File: config.mk
export PLATFORM = asap7
export DESIGN_NAME = mem_stage
export DESIGN_NICKNAME = d
export VERILOG_FILES = /design/src/rtl/mips_defs.sv /design/src/rtl/load_store_align.sv /design/src/rtl/mem_stage.sv
export SDC_FILE = /design/constraint.sdc
export NUM_CORES = 1
export LEC_CHECK = 0
export BUFFER_PORTS_ARGS = -buffer_cell BUFx2_ASAP7_75t_R
export CAP_MARGIN = 20
export CORE_MARGIN = 2
export CORE_UTILIZATION = 54
export CORNER = BC
export CTS_BUF_LIST = BUFx4_ASAP7_75t_R
export DETAILED_ROUTE_END_ITERATION = 12
export PLACE_DENSITY = 0.86
export SLEW_MARGIN = 20
export SYNTH_ARGS = -nofsm -noshare
export SYNTH_HDL_FRONTEND = slang
export SYNTH_HIERARCHICAL = 1
export SYNTH_MINIMUM_KEEP_SIZE = 0
export SYNTH_SLANG_ARGS = --single-unit
File: constraint.sdc
# times in ps, capacitances in fF
create_clock -name clk -period 930 [get_ports clk]
set_clock_uncertainty 15 [all_clocks]
set_input_delay 232.5 -clock clk [delete_from_list [all_inputs] [get_ports clk]]
set_output_delay 232.5 -clock clk [all_outputs]
set_load 2 [all_outputs]
File: src/rtl/mips_defs.sv
// rtl/mips_defs.sv - shared opcode, FSM state and bubble constants for the MIPS core
package mips_defs;

    // Memory opcodes (Instr[31:26])
    localparam logic [5:0] OP_LW  = 6'b100011;
    localparam logic [5:0] OP_LH  = 6'b100001;
    localparam logic [5:0] OP_LHU = 6'b100101;
    localparam logic [5:0] OP_LB  = 6'b100000;
    localparam logic [5:0] OP_LBU = 6'b100100;
    localparam logic [5:0] OP_SW  = 6'b101011;
    localparam logic [5:0] OP_SH  = 6'b101001;
    localparam logic [5:0] OP_SB  = 6'b101000;

    // MEM stage bus FSM encoding
    localparam logic [0:0] ST_IDLE = 1'b0;
    localparam logic [0:0] ST_BUSY = 1'b1;

    // Bubble instruction word
    localparam logic [31:0] INSTR_NOP = 32'h0;

endpackage

File: src/rtl/load_store_align.sv
// rtl/load_store_align.sv - opcode decode, byte-lane alignment and load extension
module load_store_align
    import mips_defs::*;
(
    input  logic [5:0]  i_opcode,
    input  logic [1:0]  i_addr,
    input  logic [31:0] i_wdata,
    input  logic [31:0] i_rdata,
    output logic        o_is_load,
    output logic        o_is_store,
    output logic        o_misaligned,
    output logic [3:0]  o_be,
    output logic [31:0] o_wdata,
    output logic [31:0] o_ext_rdata
);

    logic [7:0]  w_byte;
    logic [15:0] w_half;

    // Little-endian lane pick from the read word
    always_comb begin
        w_half = i_addr[1] ? i_rdata[31:16] : i_rdata[15:0];
        case (i_addr)
            2'd0:    w_byte = i_rdata[7:0];
            2'd1:    w_byte = i_rdata[15:8];
            2'd2:    w_byte = i_rdata[23:16];
            default: w_byte = i_rdata[31:24];
        endcase
    end

    // Decode; ext_rdata stays 0 for anything that is not a load so X read data never leaks
    always_comb begin
        o_is_load    = 1'b0;
        o_is_store   = 1'b0;
        o_misaligned = 1'b0;
        o_be         = 4'b0000;
        o_wdata      = 32'h0;
        o_ext_rdata  = 32'h0;
        case (i_opcode)
            OP_LW: begin
                o_is_load    = 1'b1;
                o_misaligned = (i_addr != 2'b00);
                o_be         = 4'b1111;
                o_ext_rdata  = i_rdata;
            end
            OP_LH: begin
                o_is_load    = 1'b1;
                o_misaligned = i_addr[0];
                o_be         = 4'b1111;
                o_ext_rdata  = {{16{w_half[15]}}, w_half};
            end
            OP_LHU: begin
                o_is_load    = 1'b1;
                o_misaligned = i_addr[0];
                o_be         = 4'b1111;
                o_ext_rdata  = {16'h0, w_half};
            end
            OP_LB: begin
                o_is_load    = 1'b1;
                o_be         = 4'b1111;
                o_ext_rdata  = {{24{w_byte[7]}}, w_byte};
            end
            OP_LBU: begin
                o_is_load    = 1'b1;
                o_be         = 4'b1111;
                o_ext_rdata  = {24'h0, w_byte};
            end
            OP_SW: begin
                o_is_store   = 1'b1;
                o_misaligned = (i_addr != 2'b00);
                o_be         = 4'b1111;
                o_wdata      = i_wdata;
            end
            OP_SH: begin
                o_is_store   = 1'b1;
                o_misaligned = i_addr[0];
                o_be         = i_addr[1] ? 4'b1100 : 4'b0011;
                o_wdata      = {2{i_wdata[15:0]}};
            end
            OP_SB: begin
                o_is_store   = 1'b1;
                o_be         = 4'b0001 << i_addr;
                o_wdata      = {4{i_wdata[7:0]}};
            end
            default: ;
        endcase
    end

endmodule

File: src/rtl/mem_stage.sv
// rtl/mem_stage.sv - MEM pipeline stage: data-memory handshake, MEM/WB register, stall counter
module mem_stage
    import mips_defs::*;
#(
    parameter int SCNT_W = 16
) (
    input  logic              clk,
    input  logic              reset,
    input  logic [31:0]       PC3,
    input  logic [31:0]       Instr3,
    input  logic [31:0]       Result3,
    input  logic [31:0]       WriteData3,
    output logic [31:0]       PC4,
    output logic [31:0]       Instr4,
    output logic [31:0]       Result4,
    output logic [31:0]       RD4,
    output logic              mem_exc4,
    output logic              stall_mem,
    output logic              dm_req,
    output logic              dm_we,
    output logic [31:0]       dm_addr,
    output logic [3:0]        dm_be,
    output logic [31:0]       dm_wdata,
    input  logic [31:0]       dm_rdata,
    input  logic              dm_ack,
    output logic [SCNT_W-1:0] stall_cycles
);

    logic [0:0]        r_state;
    logic [31:0]       r_hold_addr;
    logic [3:0]        r_hold_be;
    logic [31:0]       r_hold_wdata;
    logic              r_hold_we;
    logic [5:0]        r_hold_op;
    logic [1:0]        r_hold_lo;
    logic [31:0]       r_pc4;
    logic [31:0]       r_instr4;
    logic [31:0]       r_result4;
    logic [31:0]       r_rd4;
    logic              r_exc4;
    logic [SCNT_W-1:0] r_cnt;

    logic              w_busy;
    logic [5:0]        w_align_op;
    logic [1:0]        w_align_lo;
    logic              w_is_load;
    logic              w_is_store;
    logic              w_mis;
    logic [3:0]        w_be;
    logic [31:0]       w_wdata;
    logic [31:0]       w_ext;
    logic              w_mem_op;
    logic              w_exc;
    logic              w_req;
    logic              w_we;
    logic [31:0]       w_addr;
    logic [3:0]        w_bus_be;
    logic [31:0]       w_bus_wdata;
    logic              w_stall;
    logic              w_done;

    assign w_busy = (r_state == ST_BUSY);

    // While waiting, decode the held access so load extension is independent of upstream
    assign w_align_op = w_busy ? r_hold_op : Instr3[31:26];
    assign w_align_lo = w_busy ? r_hold_lo : Result3[1:0];

    load_store_align u_align (
        .i_opcode     (w_align_op),
        .i_addr       (w_align_lo),
        .i_wdata      (WriteData3),
        .i_rdata      (dm_rdata),
        .o_is_load    (w_is_load),
        .o_is_store   (w_is_store),
        .o_misaligned (w_mis),
        .o_be         (w_be),
        .o_wdata      (w_wdata),
        .o_ext_rdata  (w_ext)
    );

    assign w_mem_op = (w_is_load | w_is_store) & ~w_mis;
    assign w_exc    = ~w_busy & (w_is_load | w_is_store) & w_mis;

    // Bus drive: live decode in IDLE, hold registers in BUSY; reset forces the bus idle at once
    always_comb begin
        w_req       = 1'b0;
        w_we        = 1'b0;
        w_addr      = 32'h0;
        w_bus_be    = 4'b0000;
        w_bus_wdata = 32'h0;
        w_stall     = 1'b0;
        w_done      = 1'b0;
        if (!reset) begin
            if (w_busy) begin
                w_req       = 1'b1;
                w_we        = r_hold_we;
                w_addr      = r_hold_addr;
                w_bus_be    = r_hold_be;
                w_bus_wdata = r_hold_wdata;
                w_stall     = ~dm_ack;
                w_done      = dm_ack;
            end else if (w_mem_op) begin
                w_req       = 1'b1;
                w_we        = w_is_store;
                w_addr      = {Result3[31:2], 2'b00};
                w_bus_be    = w_be;
                w_bus_wdata = w_wdata;
                w_stall     = ~dm_ack;
                w_done      = dm_ack;
            end
        end
    end

    assign dm_req       = w_req;
    assign dm_we        = w_we;
    assign dm_addr      = w_addr;
    assign dm_be        = w_bus_be;
    assign dm_wdata     = w_bus_wdata;
    assign stall_mem    = w_stall;
    assign PC4          = r_pc4;
    assign Instr4       = r_instr4;
    assign Result4      = r_result4;
    assign RD4          = r_rd4;
    assign mem_exc4     = r_exc4;
    assign stall_cycles = r_cnt;

    // FSM and hold registers: capture the access the first cycle it is not acknowledged
    always_ff @(posedge clk or posedge reset) begin
        if (reset) begin
            r_state      <= ST_IDLE;
            r_hold_addr  <= 32'h0;
            r_hold_be    <= 4'b0000;
            r_hold_wdata <= 32'h0;
            r_hold_we    <= 1'b0;
            r_hold_op    <= 6'h0;
            r_hold_lo    <= 2'b00;
        end else begin
            case (r_state)
                ST_IDLE: begin
                    if (w_mem_op && !dm_ack) begin
                        r_state      <= ST_BUSY;
                        r_hold_addr  <= w_addr;
                        r_hold_be    <= w_bus_be;
                        r_hold_wdata <= w_bus_wdata;
                        r_hold_we    <= w_we;
                        r_hold_op    <= Instr3[31:26];
                        r_hold_lo    <= Result3[1:0];
                    end
                end
                default: begin
                    if (dm_ack) begin
                        r_state <= ST_IDLE;
                    end
                end
            endcase
        end
    end

    // MEM/WB register: bubble while stalled, exception bubble on misalignment
    always_ff @(posedge clk or posedge reset) begin
        if (reset) begin
            r_pc4     <= 32'h0;
            r_instr4  <= INSTR_NOP;
            r_result4 <= 32'h0;
            r_rd4     <= 32'h0;
            r_exc4    <= 1'b0;
        end else if (w_stall) begin
            r_pc4     <= 32'h0;
            r_instr4  <= INSTR_NOP;
            r_result4 <= 32'h0;
            r_rd4     <= 32'h0;
            r_exc4    <= 1'b0;
        end else if (w_exc) begin
            r_pc4     <= PC3;
            r_instr4  <= INSTR_NOP;
            r_result4 <= 32'h0;
            r_rd4     <= 32'h0;
            r_exc4    <= 1'b1;
        end else begin
            r_pc4     <= PC3;
            r_instr4  <= Instr3;
            r_result4 <= Result3;
            r_rd4     <= (w_done && w_is_load) ? w_ext : 32'h0;
            r_exc4    <= 1'b0;
        end
    end

    // Saturating count of stalled cycles
    always_ff @(posedge clk or posedge reset) begin
        if (reset) begin
            r_cnt <= '0;
        end else if (w_stall && (r_cnt != {SCNT_W{1'b1}})) begin
            r_cnt <= r_cnt + SCNT_W'(1);
        end
    end

endmodule
==> results of run 1 <==
-- cells by family after synthesis --
family | count (synthesis)
buffers and inverters | 300
AND/OR/NAND/NOR | 284
AO/OA/AOI/OAI | 251
flip-flops | 223
XOR/XNOR | 11
other | 1
-- cell type report --
| type | count | area, um^2 |
|---|---|---|
| Inverter | 222 | 9.81 |
| Timing Repair Buffer | 391 | 29.7 |
| Tap cell | 124 | 3.62 |
| Fill cell | 1427 | 83.7 |
| Clock buffer | 59 | 6.02 |
| Sequential cell | 223 | 84.5 |
| Tie cell | 223 | 9.75 |
| Clock inverter | 8 | 0.510 |
| Multi-Input combinational cell | 546 | 57.1 |
-- worst max-delay path: cells and delay by family --
family / cells / cell delay, ps
AOI/OAI and AO/OA: 4 / 114
and+or+nand+nor: 3 / 100
buffers and inverters: 4 / 96
-- routing by layer --
| metal | GRT usage (%) | part of all wire [%] | routed length, um |
|---|---|---|---|
| M2 | 24.0 | 30 | 1320 |
| M3 | 22.6 | 46 | 2060 |
| M4 | 5.51 | 16 | 717 |
| M5 | 5.12 | 7.7 | 342 |
| M6 | 0 | 0 | 0 |
| M7 | 0 | 0 | 0 |
-- stage by stage --
step	instance area (um^2)	total power [uW]	hold WS (ps)
final	201	847	26.4
after global routing	201	872	26.9
after CTS	200	844	26.3
after detailed placement	194	565	25.6
after global placement	193	560	25.8
after floorplan	167	507	22.8
-- worst paths after layout --
check,end,cells past startpoint,startpoint
setup / recovery,dm_addr[30],11,Instr3[28]
hold / removal,stall_cycles[15],1,stall_cycles[15]
setup reg to reg,Result4[23],13,r_state
hold reg to reg,stall_cycles[15],1,stall_cycles[15]
max in group asynchronous,RD4[21],4,reset
min in group asynchronous,mem_exc4,2,reset
-- synth_stat cells, types with 7 or more instances --
cell type / number
AO22x1: 16
AO21x1: 75
AO221x1: 7
AO21x2: 11
NAND2x1: 16
DFFASRHQNx1: 223
BUFx3: 10
INVx1: 218
AO222x2: 15
NOR2x1: 13
OA21x2: 19
AND2x2: 163
BUFx2: 62
AO32x1: 86
AO211x2: 8
AND3x1: 55
-- registers in the layout, indices dropped and copies added, names as in the netlist --
register / count
Instr4: 32
PC4: 32
RD4: 32
Result4: 32
r_hold_addr: 32
r_hold_wdata: 32
stall_cycles: 16
r_hold_op: 6
r_hold_be: 4
r_hold_lo: 2
mem_exc4: 1
r_hold_we: 1
r_state: 1
-- power groups by stage --
stage,combinational (uW),clock [uW],sequential [uW]
finish,234,285,328
global route,245,298,330
CTS,231,285,328
detailed placement,231,0,334
global placement,227,0,333
floorplan,174,0,333
==> impl_metrics.ini, run 1 <==
[timing]
maxSlewViolCount = 0
period_share_pct = 87.9
fin_tns_setup_ps = 0
fin_crit_ps = 818
setup_violations = 0
maxSlewHeadroom_pct = 42.2
fmax_mhz = 1220
rsz0062_at_grt = false
hold_viol_final = 0
worst_pin_slew_ps = 185
worst_slack_ps = 112

[clock_tree]
tritoncts = built
h-tree-depth = 2
clk_pin_slew_ps = 13
numCtsBuffers = 39
cts_root_buf = BUFx4
postCtsSetupBuffers = 0
cts_hold_buf = 0
cts_resized = 0
clockBufferDepth = 3
clk_latency_ps = 69
clock-sinks = 223

[die]
top_level_ports = 379
start_util_pct = 55.4
num_rows = 62
placeableCoreArea_um2 = 285
die-area_um2 = 445
fp.dieH_um = 21.1
fp.dieW_um = 21.1

[critical_path]
crit_type = in -> out
end_kind = output pin
cp-start-kind = primary input
crit_path_max_incr_delay_ps = 56
arrival_ps = 570
required_ps = 683
cpMaxStageDelayCell = AND5x1
crit_chain = BUFx2 > OA21x2 > INVx1 > AND5x1 > AO221x1 > AO32x1 > OR2x2 > NOR2x2 > BUFx6f > AO32x1 > BUFx2
worst-path-max-fanout = 65
reg2reg_slack_ps = 439

[yosys]
avgSynthCellArea_um2 = 0.147
yosys_warnings = 33
syn_area_um2 = 158
ys_seq_elements = 223
netlist.area_leader.share_pct = 53.6
synth_cell_types = 39
async_flop_share_pct = 100
yosysTopAreaCell = DFFASRHQNx1
synth_compound_area_share_pct = 18.4
synth_xor_area_share_pct = 1.17
synth_fa_ha_area_share_pct = 0
yosys-top-cells-area = DFFASRHQNx1, AND2x2, AO32x1
synth_comb_area_leader = compound AO/OA/AOI/OAI gates
ys.flop_type = DFFASRHQNx1
yosys.area_share.simple_pct = 16.6
netlist_instances = 1070
seq_area_frac_synth_pct = 53.6

[power]
leakagePower_uw = 0.103
switching_share_pct = 33.5
seqPwrFrac_pct = 38.7
p_switching_uw = 284
clockPowerShare_pct = 33.6
pwr-share-comb_pct = 27.7
irDropWorstVdd_uv = 1400
p_int_uw = 563
pwr_density_cell_nw_per_um2 = 4210

[global_route]
grt_overflow_total = 0
grt_start_max_net_pins = 83
grt_pass1_wl_mm = 6.51
grt_pass1_vias = 11300
grt.total_usage_pct = 11.6

[layout]
synthToLayoutAreaGrowth_pct = 27.6
final_cell_mix = BUFx2, DFFASRHQNx1, TIEHIx1, INVx1, AND2x2
layoutNonFillerInstCount = 1796
diodes = 0
layout.nets = 1809
drive_gt1_share_pct = 43.1
fin_util_pct = 70.6
final_common_cell = BUFx2

[placed_design]
place_ws_ps = 131
dp_cells = 1727
dp_hpwl_mm = 3.41
io_buffers = 378
gp_congestion = 0.585

[routing]
first_pass_iters = 5
antenna_left = 0
wirelength_mm = 4.44
post-route-drc-count = 0
detail_route.iter0.violations = 521
vias = 12600
wl_per_cell_um = 2.47
routed_via_density = 7.03

[hold_path]
min_path_type = reg -> reg

[flow_run]
cap_violations = 0

[outcome]
outcome = complete, no violations
No activity file was read; power rests on OpenSTA's default activity.
==> run 2: changes to the inputs <==
--- a/config.mk
+++ b/config.mk
@@ -7,12 +7,14 @@
 export LEC_CHECK = 0
 export BUFFER_PORTS_ARGS = -buffer_cell BUFx2_ASAP7_75t_R
 export CAP_MARGIN = 20
+export CORE_ASPECT_RATIO = 0.6
 export CORE_MARGIN = 2
 export CORE_UTILIZATION = 54
 export CORNER = BC
 export CTS_BUF_LIST = BUFx4_ASAP7_75t_R
 export DETAILED_ROUTE_END_ITERATION = 12
 export PLACE_DENSITY = 0.86
+export REMOVE_ABC_BUFFERS = 1
 export SLEW_MARGIN = 20
 export SYNTH_ARGS = -nofsm -noshare
 export SYNTH_HDL_FRONTEND = slang
==> run 2 against run 1 <==
  * Global-route usage is 0.39 points lower
  * Count of clock-buffer cells in the layout is 3 lower
  * Worst setup slack worse by 11 ps
  * Sequential power hardly changed
  * Utilization is 0.78 points lower
  * Wire length is 2.2% lower
  * Via count is 0.29% higher
  * Critical path type unchanged
  * Largest power group unchanged
==> impl_metrics.ini, run 2 (same netlist as run 1, synthesis figures left out) <==
[layout]
drive_gt1_share_pct = 42.8
diodes = 0
final_cell_mix = BUFx2, DFFASRHQNx1, TIEHIx1, INVx1, AND2x2
synthToLayoutAreaGrowth_pct = 26.2
final_common_cell = BUFx2
layoutNonFillerInstCount = 1761
layout.nets = 1804

[clock_tree]
tritoncts = built
numCtsBuffers = 37
clk_latency_ps = 69
clk_pin_slew_ps = 15
postCtsSetupBuffers = 0
cts_hold_buf = 0
clockBufferDepth = 3
cts_root_buf = BUFx4
clock-sinks = 223
cts_resized = 0
h-tree-depth = 2

[hold_path]
hold_depth = 1
min_path_type = reg -> reg
hp-start = stall_cycles[15]
hold_end = stall_cycles[15]

[placed_design]
io_buffers = 378
dp_cells = 1697
gp_congestion = 0.575
dp_hpwl_mm = 3.31

[critical_path]
crit_type = in -> out
required_ps = 683
reg2reg_slack_ps = 325
rr_endpoint = Instr4[15]
ff2ff_path_depth = 13
worst-path-max-fanout = 51
timing.rr.start = r_state
cpMaxStageDelayCell = AND5x1
crit_path_max_incr_delay_ps = 58
crit_chain = BUFx2 > OA21x2 > INVx1 > AND5x1 > AO221x1 > AO32x1 > OR2x2 > NOR2x2 > BUFx6f > AO32x1 > BUFx2
arrival_ps = 581
cp-start-kind = primary input
end_kind = output pin

[power]
switching_share_pct = 33.6
p_switching_uw = 280
p_int_uw = 553
irDropWorstVdd_uv = 2130
pwr_density_cell_nw_per_um2 = 4190
clockPowerShare_pct = 32.8
seqPwrFrac_pct = 39.3
leakagePower_uw = 0.101
pwr-share-comb_pct = 27.8

[timing]
setup_violations = 0
maxSlewViolCount = 0
fmax_mhz = 1210
maxSlewHeadroom_pct = 24.8
rsz0062_at_grt = false
period_share_pct = 89.1
fin_tns_setup_ps = 0
worst_pin_slew_ps = 241
hold_viol_final = 0
fin_crit_ps = 828

[die]
die-area_um2 = 449
fp.dieH_um = 17.2
top_level_ports = 379
fp.dieW_um = 26.1
placeableCoreArea_um2 = 285
num_rows = 48
start_util_pct = 55.3

[routing]
antenna_left = 0
first_pass_iters = 4
detail_route.iter0.violations = 619
wl_per_cell_um = 2.47
vias = 12700
wirelength_mm = 4.35
post-route-drc-count = 0
routed_via_density = 7.19

[global_route]
grt_pass1_vias = 11200
grt_overflow_total = 0
grt_pass1_wl_mm = 6.44
grt_start_max_net_pins = 88
grt.total_usage_pct = 11.2

[outcome]
outcome = complete, no violations

[flow_run]
cap_violations = 0
==> run 2: area by class of cell <==
class | count | area (um^2)
clock buffer | 56 | 5.72
fill | 1399 | 85.9
tap | 96 | 2.80
sequential | 223 | 84.5
clock inverter | 7 | 0.423
timing repair buffer | 388 | 28.8
inverter | 222 | 9.81
tie | 223 | 9.75
multi-input combinational | 546 | 57.1
==> run 2: worst max path at each step <==
stage / slack, ps / endpoint / startpoint
finish: 102 / dm_wdata[23] / Instr3[28]
global route: 100 / dm_wdata[9] / Instr3[28]
CTS: 112 / dm_addr[31] / Instr3[28]
detailed placement: 114 / dm_addr[31] / Instr3[28]
global placement: 125 / dm_wdata[16] / Instr3[28]
floorplan: -299 / stall_mem / reset
==> run 2: power by group through the flow <==
stage / registers, uW / clock network, uW / logic (uW)
global placement: 333 / 0 / 227
CTS: 328 / 274 / 231
detailed placement: 334 / 0 / 230
floorplan: 335 / 0 / 160
global route: 329 / 288 / 243
finish: 328 / 274 / 232
==> run 2: worst max-delay path, delay by kind of cell <==
kind	cells	cell delay, ps
buffers and inverters	4	103
AOI/OAI and AO/OA	4	109
and+or+nand+nor	3	116
==> run 2: metal layers <==
metal	wire [um]	vias to the layer above	track usage, %
M6	0	0	0
M2	1290	6476	24.8
M4	824	319	5.78
M7	0	-	0
M5	391	0	5.84
M3	1840	1407	19.5
M1	-	4468	-
==> run 2: metrics by stage <==
| stage | hold slack, ps | total power [uW] | cell area [um^2] | setup slack (ps) | util, % |
|---|---|---|---|---|---|
| finish | 26.3 | 834 | 199 | 102 | 69.8 |
| global route | 27.6 | 860 | 199 | 100 | 69.8 |
| CTS | 26.6 | 833 | 199 | 112 | 69.7 |
| detailed placement | 25.9 | 564 | 192 | 114 | 67.6 |
| global placement | 24.5 | 560 | 192 | 125 | 67.6 |
| floorplan | 22.8 | 496 | 161 | -299 | - |
